==> src/rtl/alu_exec_seq.sv <==
// Execute sequencer around an external combinational 8-bit ALU: one instruction
// in flight, register file, C/Z flags, a direct load port and a debug read port.
module alu_exec_seq #(
    parameter int NUM_REGS   = 8,
    parameter int REG_ADDR_W = 3
) (
    input  logic                  clk,
    input  logic                  rst,

    input  logic                  req_valid,
    output logic                  req_ready,
    input  logic [2:0]            req_op,
    input  logic [REG_ADDR_W-1:0] req_dst,
    input  logic [REG_ADDR_W-1:0] req_src,

    input  logic                  ld_en,
    input  logic [REG_ADDR_W-1:0] ld_addr,
    input  logic [7:0]            ld_data,

    output logic [2:0]            alu_operation,
    output logic [7:0]            alu_a,
    output logic [7:0]            alu_b,
    input  logic [7:0]            alu_c,
    input  logic                  alu_c_flag,
    input  logic                  alu_z_flag,

    output logic                  done,
    output logic                  err,
    output logic                  flag_c,
    output logic                  flag_z,

    input  logic [REG_ADDR_W-1:0] dbg_addr,
    output logic [7:0]            dbg_data
);

    localparam logic [2:0] OP_ADD = 3'b000;
    localparam logic [2:0] OP_SUB = 3'b001;
    localparam logic [2:0] OP_INC = 3'b010;
    localparam logic [2:0] OP_DEC = 3'b011;

    typedef enum logic [2:0] {
        IDLE  = 3'd0,
        READ  = 3'd1,
        EXEC  = 3'd2,
        WRITE = 3'd3,
        ERR   = 3'd4
    } state_t;

    state_t state, state_next;

    logic [7:0]            regs [NUM_REGS];
    logic [2:0]            op_q;
    logic [REG_ADDR_W-1:0] dst_q;
    logic [REG_ADDR_W-1:0] src_q;
    logic [7:0]            a_q;
    logic [7:0]            b_q;
    logic [2:0]            alu_op_q;
    logic [7:0]            res_q;
    logic                  res_c_q;
    logic                  res_z_q;

    function automatic logic op_legal(input logic [2:0] op);
        return (op == OP_ADD) || (op == OP_SUB) || (op == OP_INC) || (op == OP_DEC);
    endfunction

    // Out-of-range indices (non power-of-two NUM_REGS) read as zero.
    function automatic logic [7:0] reg_rd(input logic [REG_ADDR_W-1:0] addr);
        logic [7:0] val;
        val = 8'h00;
        for (int i = 0; i < NUM_REGS; i++) begin
            if (addr == REG_ADDR_W'(i)) val = regs[i];
        end
        return val;
    endfunction

    // NOTE: sequential state uses non-blocking assignments only, so every
    // register samples the pre-edge value of every other register.
    always_ff @(posedge clk or posedge rst) begin
        if (rst) state <= IDLE;
        else     state <= state_next;
    end

    // NOTE: next-state defaults to the current state before the case, so no
    // path through this block can infer a latch.
    always_comb begin
        state_next = state;
        unique case (state)
            IDLE:    if (req_valid) state_next = op_legal(req_op) ? READ : ERR;
            READ:    state_next = EXEC;
            EXEC:    state_next = WRITE;
            WRITE:   state_next = IDLE;
            ERR:     state_next = IDLE;
            default: state_next = IDLE;
        endcase
    end

    assign req_ready = (state == IDLE);
    assign done      = (state == WRITE) || (state == ERR);
    assign err       = (state == ERR);

    // Instruction, operand and result latches.
    always_ff @(posedge clk or posedge rst) begin
        if (rst) begin
            op_q     <= 3'd0;
            dst_q    <= '0;
            src_q    <= '0;
            a_q      <= 8'h00;
            b_q      <= 8'h00;
            alu_op_q <= 3'd0;
            res_q    <= 8'h00;
            res_c_q  <= 1'b0;
            res_z_q  <= 1'b0;
            flag_c   <= 1'b0;
            flag_z   <= 1'b0;
        end else begin
            unique case (state)
                IDLE: begin
                    if (req_valid) begin
                        op_q  <= req_op;
                        dst_q <= req_dst;
                        src_q <= req_src;
                    end
                end
                READ: begin
                    a_q      <= reg_rd(dst_q);
                    b_q      <= reg_rd(src_q);
                    alu_op_q <= op_q;
                end
                EXEC: begin
                    res_q   <= alu_c;
                    res_c_q <= alu_c_flag;
                    res_z_q <= alu_z_flag;
                end
                WRITE: begin
                    flag_c <= res_c_q;
                    flag_z <= res_z_q;
                end
                default: ;
            endcase
        end
    end

    // The ALU sees the operand latches directly; they only change at the
    // READ->EXEC edge, so the inputs are stable through EXEC and hold after.
    assign alu_operation = alu_op_q;
    assign alu_a         = a_q;
    assign alu_b         = b_q;

    // NOTE: the register file is reset here because an abandoned or fresh
    // instruction must never see stale contents; this rules out a RAM macro.
    always_ff @(posedge clk or posedge rst) begin
        if (rst) begin
            for (int i = 0; i < NUM_REGS; i++) regs[i] <= 8'h00;
        end else begin
            for (int i = 0; i < NUM_REGS; i++) begin
                if (state == WRITE && dst_q == REG_ADDR_W'(i))
                    regs[i] <= res_q;
                else if (state == IDLE && ld_en && ld_addr == REG_ADDR_W'(i))
                    regs[i] <= ld_data;
            end
        end
    end

    assign dbg_data = reg_rd(dbg_addr);

endmodule
==> config.mk <==
export PLATFORM = ihp-sg13g2
export DESIGN_NAME = alu_exec_seq
export DESIGN_NICKNAME = d
export VERILOG_FILES = /design/src/rtl/alu_exec_seq.sv
export SDC_FILE = /design/constraint.sdc
export NUM_CORES = 1
export LEC_CHECK = 0
export ABC_AREA = 1
export BUFFER_PORTS_ARGS = -buffer_cell sg13g2_buf_2
export CORE_MARGIN = 20
export CORE_UTILIZATION = 48
export CTS_BUF_LIST = sg13g2_buf_16
export CTS_CLUSTER_SIZE = 7
export DETAILED_ROUTE_END_ITERATION = 8
export GPL_TIMING_DRIVEN = 1
export PLACE_DENSITY = 0.72
export SETUP_SLACK_MARGIN = 0.05
export SLEW_MARGIN = 10
export SYNTH_ARGS = -nofsm -noshare
export SYNTH_HDL_FRONTEND = slang
export SYNTH_SLANG_ARGS = --single-unit
==> constraint.sdc <==
create_clock -name clk -period 3.22 [get_ports clk]
set_input_delay 0.483 -clock clk [delete_from_list [all_inputs] [get_ports clk]]
set_output_delay 0.483 -clock clk [all_outputs]
set_load 0.005 [all_outputs]
==> results of run 1 <==
-- metrics by stage --
stage	cell area, um^2	hold slack (ps)
after floorplan	12800	271
after global placement	13200	280
after detailed placement	13200	282
after CTS	14000	292
after global routing	14000	302
final	14000	287
-- layout by cell type (no fill, tap or decap) --
cell,Yosys,routed
buf_2,8,68
nand2_2,9,9
nor2b_1,32,32
a21o_1,1,1
a22oi_1,8,8
buf_1,17,67
nand2_1,336,336
o21ai_1,61,61
a21oi_1,30,30
nand2b_1,1,1
inv_2,7,7
buf_16,0,17
nor2_2,10,10
nor4_1,6,6
nor3_1,19,19
nor2_1,139,139
dfrbpq_1,107,107
nor3_2,5,5
nand3_1,116,116
mux2_1,9,9
nand4_1,6,6
inv_1,67,72
-- cell families after synthesis --
kind of cell | synth area share, %
and+or+nand+nor | 42.1
buffers and inverters | 8.49
DFF | 40.9
AOI/OAI and AO/OA | 7.22
muxes | 1.27
-- area by class of cell --
class	instances	share of cell area, %
flip-flops and latches	107	37.3
inverters	74	2.96
multi-input cells	788	46.2
clock buffers	17	5.49
repair buffers	135	7.86
clock inverters	5	0.194
-- layer usage --
metal / wire [um] / share of wire (%) / up-vias / GRT usage (%)
Metal5: 168 / 0.51 / - / 0
Metal4: 3700 / 11 / 18 / 1.76
Metal3: 15100 / 46 / 410 / 17.4
Metal2: 14100 / 43 / 3246 / 24.5
Metal1: - / - / 3562 / -
-- registers in the layout (all words and copies together) (netlist names), 3 cells and up --
signal / flops
dst_q: 3
alu_b: 8
alu_a: 8
src_q: 3
state: 3
alu_operation: 3
op_q: 3
res_q: 8
regs: 64
-- worst max-delay path: stages (launching register included) --
cell and delay [ps]:
dfrbpq_1 200, buf_1 170, buf_1 190, buf_1 130, nand2_1 90, nor2_1 210
buf_1 190, buf_1 180, nand2_1 80, o21ai_1 50, nand2_1 80, nand2_1 40
-- worst max-delay path by stage --
stage,slack (ps),endpoint,cells after the start,startpoint
after detailed placement,1480,dbg_data[2],7,dbg_addr[2]
final,1470,regs[29]$_DFFE_PP0P_,11,dst_q[2]$_DFFE_PP0P_
after CTS,1470,dbg_data[2],7,dbg_addr[2]
after global placement,1480,dbg_data[2],7,dbg_addr[2]
after global routing,1280,regs[30]$_DFFE_PP0P_,11,dst_q[2]$_DFFE_PP0P_
after floorplan,690,alu_a[0]$_DFFE_PP0P_,1,rst
-- report_power, final --
part           internal (W)  switching (W)
Combinational      0.000692        0.00106
Clock              0.000766       0.000393
Sequential          0.00269       0.000560
==> metrics.txt, run 1 <==
Setup Buffers After CTS=0; Clock Latency Late Sink=~230 ps; most common cell in the netlist=nand2_1; sequential fraction of the synthesis area=between 40% and 50%; Detailed Place HPWL=26300 um; Hold Crit Endpoint=alu_b[3]$_DFFE_PP0P_; Post-Place Cells=1104; Register-to-Register Path Depth=11; first-pass GRT wire length=49100 um; layout cell share with drive strength beyond 1=around a tenth; Post-synth top flop=dfrbpq_1; Ports=just under 70; flop2flop setup slack=approximately 1500 ps; chip height=around 200 um; reg-to-reg endpoint=regs[29]$_DFFE_PP0P_; number of global-route vias before repair=6987; final slew viol count=0; Detailed Routing Iterations Pass 1=5; CP Data Required Time=3320 ps; die area=around 41000 um^2; Rel. slew slack=85.2%; ranking of synthesized cells by area=dfrbpq_1, nand2_1, nand3_1; Worst Tran Pin Value=371 ps; initial antenna violation count=0; Synth cell types=23; fmax=around 570 MHz; Net Count, Synth=~1100; Non-Filler Instances=1126; drt drc=0; pins over their fanout limit=1; Post-CTS Resized=0; HP Start=alu_b[3]$_DFFE_PP0P_; gpl congestion=approximately 0.64; Setup Skew=roughly 26 ps; peak supply drop=22200 uV; post-DR vias/cell=6.43; via count=between 7000 and 8000; final setup vio count=0; critical path type=flop to flop; #FFs+latches synth=roughly 110; status=finished with violations; pre-CTS setup slack=between 1000 and 1500 ps; CP max FO=8; CTS tree=done; num tapcells=0; Multi-input gate area=roughly 6500 um^2; final worst setup slack=about 1500 ps; Initial Util=around half; P&R area growth vs syn=9.60%; total power=~0.006 W; Hold WC Path Type=flop to flop; Die Wd=203 um; Post-DRT Antenna Nets=0; setup TNS=0 ps; register area=5240 um^2; nature of the critical path endpoint=flop; row cnt=42; PD cells=439 nW/um^2; worst r2r src=dst_q[2]$_DFFE_PP0P_; GRT overflow=0; Final Util=54.3%; number of port buffers=68; WP data arrival=about 1900 ps; core footprint=25800 um^2; drt initial violations=just over 500; Leak=797 nW; CTS clock-pin slew for the worst setup and hold paths=~30 ps; RSZ-0062 raised after global routing=false; largest net degree at the start of global routing=17; min Tclk post-route=around 1800 ps; Synth top cells by count=nand2_1, nor2_1, nand3_1; WL final=33000 um; H-tree depth=4; Avg WL per Cell=between 20 and 30 um; WHS Path Cells=2; top cell type's share of synthesized area=between 40% and 50%; Num Clock Sinks=107; CTS buffer count=17; clock buffer depth=2; Max-Cap Viols=0; Yosys warnings=1; Synth Area per Inst=12.5 um^2; Filler cells=roughly 1600; CP Launch Type=flop; post-synth top area cell=dfrbpq_1; Final Hold Vio Count=0; ant diodes=0; failing checks=fanout limit; Syn Std Cell Area=around 13000 um^2; clock root cell=buf_16; Tcrit/Tclk final=between 50% and 60%; gr usage total=10.7%; layout net count=~1200; hold_buf cts=0; Post-Synthesis Cells=1023
Note: power is estimated with default switching activity, not from simulation.
==> run 2: changes to the inputs <==
--- a/config.mk
+++ b/config.mk
@@ -13,7 +13,7 @@
 export CTS_CLUSTER_SIZE = 7
 export DETAILED_ROUTE_END_ITERATION = 8
 export GPL_TIMING_DRIVEN = 1
-export PLACE_DENSITY = 0.72
+export PLACE_DENSITY = 0.74
 export SETUP_SLACK_MARGIN = 0.05
 export SLEW_MARGIN = 10
 export SYNTH_ARGS = -nofsm -noshare
==> constraint.sdc (replaced) <==
create_clock -name clk -period 1.5 [get_ports clk]
set_input_delay 0.225 -clock clk [delete_from_list [all_inputs] [get_ports clk]]
set_output_delay 0.225 -clock clk [all_outputs]
set_load 0.005 [all_outputs]
==> metrics.txt, run 2 (synthesized netlist as in run 1, its figures left out) <==
PD cells=933 nW/um^2 (+110%); failing checks=fanout limit; Initial Util=49.6% (unchanged); Non-Filler Instances=1154 (+2.5%); first-pass GRT wire length=50100 um (+2.0%); commonest non-fill, non-tap cells in the layout=nand2_1, nor2_1, nand3_1; num tapcells=0 (unchanged); Rel. slew slack=88.2% (+3.0 points); Post-Place Cells=1128 (+2.2%); wire length on Metal4=3680 um (-0.41%); Die Wd=203 um (unchanged); Sw Pwr=0.00437 W (+120%); core footprint=25800 um^2 (unchanged); Avg WL per Cell=29.1 um (-0.73%); clock buffer depth=2 (unchanged); Worst Tran Pin Value=296 ps (-75.2 ps); drt initial violations=605 (+18%); min Tclk post-route=1350 ps (-399 ps); number of global-route vias before repair=7100 (+1.6%); Metal3 WL=15200 um (+1.1%); nature of the critical path endpoint=flop; Detailed Place HPWL=26600 um (+0.83%); Final Util=55.4% (+1.1 points); gr usage total=10.8% (+0.14 points); layout net count=1188 (+2.4%); Sw Share=32.7% (+0.14 points); die area=41400 um^2 (unchanged); status=finished with violations; Ports=69 (unchanged); RSZ-0062 raised after global routing=false; via count=7437 (+2.8%); peak supply drop=49100 uV (+120%); Setup Skew=7.36 ps (-18.4 ps); largest net degree at the start of global routing=17 (unchanged); GRT overflow=0 (unchanged); Metal2 Routed Length=14400 um (+2.6%); final slew viol count=0 (unchanged); critical path type=flop to flop; CTS buffer count=17 (unchanged); pins over their fanout limit=1 (unchanged); Final Hold Vio Count=0 (unchanged); WP data arrival=1450 ps (-400 ps); chip height=203 um (unchanged); number of port buffers=68 (unchanged); most common cell after layout, fill and taps aside=nand2_1; Reg power frac=52.6% (-0.2 points); Num Clock Sinks=107 (unchanged); post-DR vias/cell=6.44 (+0.28%); Max-Cap Viols=0 (unchanged); number of flip-flops in the largest register=64 (unchanged); Hold WC Path Type=input pin to flop; Int Power=0.00899 W (+120%); flop2flop setup slack=150 ps (-1320 ps); CTS tree=done; CTS clock-pin slew for the worst setup and hold paths=30 ps (about the same); H-tree depth=4 (unchanged); Largest Register=regs; CP Data Required Time=1600 ps (-1720 ps); ant diodes=0 (unchanged); clock root cell=buf_16; Clock Latency Late Sink=220 ps (about the same); combinational power share=28.8% (+0.4 points); layout cell share with drive strength beyond 1=11.3% (+0.96 points); Leak=790 nW (-0.91%); P&R area growth vs syn=11.8%; drt drc=0 (unchanged); final setup vio count=0 (unchanged); initial antenna violation count=0 (unchanged); fmax=739 MHz (+30%); clock share of power=18.7% (about the same); setup TNS=0 ps (unchanged); CP max FO=8 (unchanged); gpl congestion=0.597 (-6.8%); CP Launch Type=flop; Detailed Routing Iterations Pass 1=5 (unchanged); Tcrit/Tclk final=90.2% (+36 points); Post-DRT Antenna Nets=0 (unchanged); WL final=33500 um (+1.7%); row cnt=42 (unchanged)
[run 2: layout make-up]
| class | instances | area, um^2 |
|---|---|---|
| fill | 1507 | 11500 |
| clock buffer | 17 | 771 |
| inverter | 74 | 417 |
| multi-input combinational | 788 | 6490 |
| sequential | 107 | 5240 |
| clock inverter | 5 | 27.2 |
| timing repair buffer | 163 | 1370 |
[run 2: per-layer routing]
| layer | global-route usage (%) | up-vias | share of wire [%] |
|---|---|---|---|
| Metal1 | - | 3612 | - |
| Metal2 | 25.1 | 3357 | 43 |
| Metal3 | 17.5 | 440 | 45 |
| Metal4 | 1.57 | 28 | 11 |
| Metal5 | 0.0418 | - | 0.63 |
[run 2: path summary, 6_finish.rpt]
| check | end | cells after the start | start |
|---|---|---|---|
| min reg2reg | alu_b[3]$_DFFE_PP0P_ | 2 | alu_b[3]$_DFFE_PP0P_ |
| max in group asynchronous | regs[15]$_DFFE_PP0P_ | 4 | rst |
| max | regs[3]$_DFFE_PP0P_ | 8 | dst_q[1]$_DFFE_PP0P_ |
| max reg2reg | regs[3]$_DFFE_PP0P_ | 8 | dst_q[1]$_DFFE_PP0P_ |
| min in group asynchronous | regs[62]$_DFFE_PP0P_ | 3 | rst |
| min | dst_q[1]$_DFFE_PP0P_ | 3 | req_dst[1] |
[run 2: through the flow]
stage	total power, W	cell area (um^2)	hold slack [ps]	setup slack, ps
after floorplan	0.00902	12800	271	130
after global placement	0.0107	13500	282	152
after CTS	0.0133	14300	157	68.4
after detailed placement	0.0107	13500	285	114
final	0.0134	14300	183	147
after global routing	0.0140	14300	167	58.9
[run 2: power by group through the flow]
stage	registers [W]	clock network (W)	logic [W]
CTS	0.00698	0.00252	0.00375
floorplan	0.00628	0	0.00274
global placement	0.00700	0	0.00368
global route	0.00714	0.00261	0.00426
detailed placement	0.00701	0	0.00373
finish	0.00702	0.00250	0.00384
[run 2: worst max-delay path: stages (launching register included)]
cell	delay [ps]
dfrbpq_1	320
nand3_1	260
nor2_1	110
buf_2	150
buf_1	150
nand2_1	70
o21ai_1	60
nand2_1	80
nand2_1	30
[run 2: repair_timing]
| item | CTS | global route |
|---|---|---|
| setup buffers | 0 | 4 |
| endpoints found under the setup margin | 0 | 58 |
| gates resized for setup | 0 | 3 |
| hold buffers | 0 | 0 |
==> run 3: changes to the inputs <==
--- a/config.mk
+++ b/config.mk
@@ -12,10 +12,9 @@
 export CTS_BUF_LIST = sg13g2_buf_16
 export CTS_CLUSTER_SIZE = 7
 export DETAILED_ROUTE_END_ITERATION = 8
-export GPL_TIMING_DRIVEN = 1
 export PLACE_DENSITY = 0.74
+export RECOVER_POWER = 100
 export SETUP_SLACK_MARGIN = 0.05
-export SLEW_MARGIN = 10
 export SYNTH_ARGS = -nofsm -noshare
 export SYNTH_HDL_FRONTEND = slang
 export SYNTH_SLANG_ARGS = --single-unit
==> metrics.txt, run 3 (synthesized netlist as in run 1, its figures left out) <==
Reg power frac=52.9% (+0.3 points); CP max FO=8 (unchanged); failing checks=fanout limit; drt drc=0 (unchanged); Final Hold Vio Count=0 (unchanged); gr usage total=10.8% (unchanged); hold_buf cts=0 (unchanged); PD cells=933 nW/um^2 (about the same); layout cell share with drive strength beyond 1=7.54% (-3.7 points); clock share of power=18.8% (about the same); post-DR vias/cell=6.49 (+0.69%); pins over their fanout limit=1 (unchanged); Int Power=0.00891 W (-0.87%); Detailed Place HPWL=26600 um (unchanged); Clock Latency Late Sink=220 ps (about the same); Detailed Routing Iterations Pass 1=5 (unchanged); total power=0.0133 W (-0.66%); ant diodes=0 (unchanged); Ports=69 (unchanged); Rel. slew slack=87.8% (-0.41 points); Post-Place Cells=1128 (unchanged); first-pass GRT wire length=50100 um (unchanged); Avg WL per Cell=29.0 um (-0.13%); final setup vio count=0 (unchanged); peak supply drop=49400 uV (+0.66%); Hold WC Path Type=input pin to flop; final slew viol count=0 (unchanged); Leak=791 nW (+0.15%); H-tree depth=4 (unchanged); CTS buffer count=17 (unchanged); via count=7488 (+0.69%); WL final=33500 um (-0.13%); Tcrit/Tclk final=90.9% (+0.68 points); number of port buffers=68 (unchanged); most common cell after layout, fill and taps aside=nand2_1; chip height=203 um (unchanged); largest net degree at the start of global routing=17 (unchanged); Max-Cap Viols=0 (unchanged); number of global-route vias before repair=7100 (unchanged); gpl congestion=0.597 (unchanged); Num Clock Sinks=107 (unchanged); setup TNS=0 ps (unchanged); Worst Tran Pin Value=306 ps (+10.3 ps); flop2flop setup slack=140 ps (about the same); die area=41400 um^2 (unchanged); Setup Skew=4.95 ps (-2.40 ps); Largest Register=regs; critical path type=flop to flop; WP data arrival=1470 ps (+20 ps); RSZ-0062 raised after global routing=false; Final Util=55.1% (-0.33 points); num tapcells=0 (unchanged); Non-Filler Instances=1154 (unchanged); CTS tree=done; drt initial violations=685 (+13%); Die Wd=203 um (unchanged); Post-DRT Antenna Nets=0 (unchanged); number of flip-flops in the largest register=64 (unchanged); CTS clock-pin slew for the worst setup and hold paths=30 ps (about the same); GRT overflow=0 (unchanged); nature of the critical path endpoint=flop; clock buffer depth=2 (unchanged); clock root cell=buf_16; Initial Util=49.6% (unchanged); CP Data Required Time=1600 ps (about the same); layout net count=1188 (unchanged); combinational power share=28.3% (-0.5 points); Sw Pwr=0.00436 W (-0.21%); min Tclk post-route=1360 ps (+10.3 ps); row cnt=42 (unchanged); Sw Share=32.9% (+0.15 points); CP Launch Type=flop; initial antenna violation count=0 (unchanged); worst hold slack=182 ps (-1.09 ps); P&R area growth vs syn=11.1%; commonest non-fill, non-tap cells in the layout=nand2_1, nor2_1, buf_1; core footprint=25800 um^2 (unchanged); fmax=734 MHz (-0.75%); status=finished with violations
[run 3: routing by layer]
layer	GRT usage, %	wire, um	vias to the layer above	share of wire (%)
Metal5	0.0418	282	-	0.84
Metal3	17.5	15200	419	45
Metal2	25.1	14600	3408	44
Metal4	1.57	3390	44	10
Metal1	-	-	3617	-
[run 3: per-stage QoR]
step,instance area (um^2),worst slack [ps]
after floorplan,12800,130
after global placement,13500,152
after detailed placement,13500,114
after CTS,14300,68.4
after global routing,14200,23.6
final,14200,137
[run 3: area by class of cell]
type | instances | area, um^2
Clock buffer | 17 | 771
Timing Repair Buffer | 163 | 1300
Fill cell | 1519 | 11600
Sequential cell | 107 | 5240
Clock inverter | 5 | 27.2
Inverter | 74 | 414
Multi-Input combinational cell | 788 | 6480
[run 3: path summary, 6_finish.rpt]
path	startpoint	endpoint	cells after the start
worst max-delay path	dst_q[0]$_DFFE_PP0P_	regs[15]$_DFFE_PP0P_	7
worst min-delay path	alu_c[2]	res_q[2]$_DFFE_PP0P_	3
worst min register to register	alu_b[3]$_DFFE_PP0P_	alu_b[3]$_DFFE_PP0P_	2
max in group asynchronous	rst	regs[34]$_DFFE_PP0P_	4
min in group asynchronous	rst	regs[62]$_DFFE_PP0P_	3
worst max register to register	dst_q[0]$_DFFE_PP0P_	regs[15]$_DFFE_PP0P_	7
[run 3: critical path: stages (launching register included)]
cell and delay, ps:
dfrbpq_1 280, inv_1 160, nand3_1 180, nor2_2 220, buf_1 170, nor2_2 120
nand2_1 70, nand2_1 50
[run 3: what timing repair did]
action / 4_1_cts / 5_1_grt
setup endpoints to repair: 0 / 58
resized for setup: 0 / 3
setup buffers: 0 / 4
[run 3: power groups by stage]
stage	clock [W]	sequential (W)	combinational, W
global placement	0	0.00700	0.00368
detailed placement	0	0.00701	0.00373
global route	0.00261	0.00713	0.00417
floorplan	0	0.00628	0.00274
finish	0.00250	0.00702	0.00375
CTS	0.00252	0.00698	0.00375
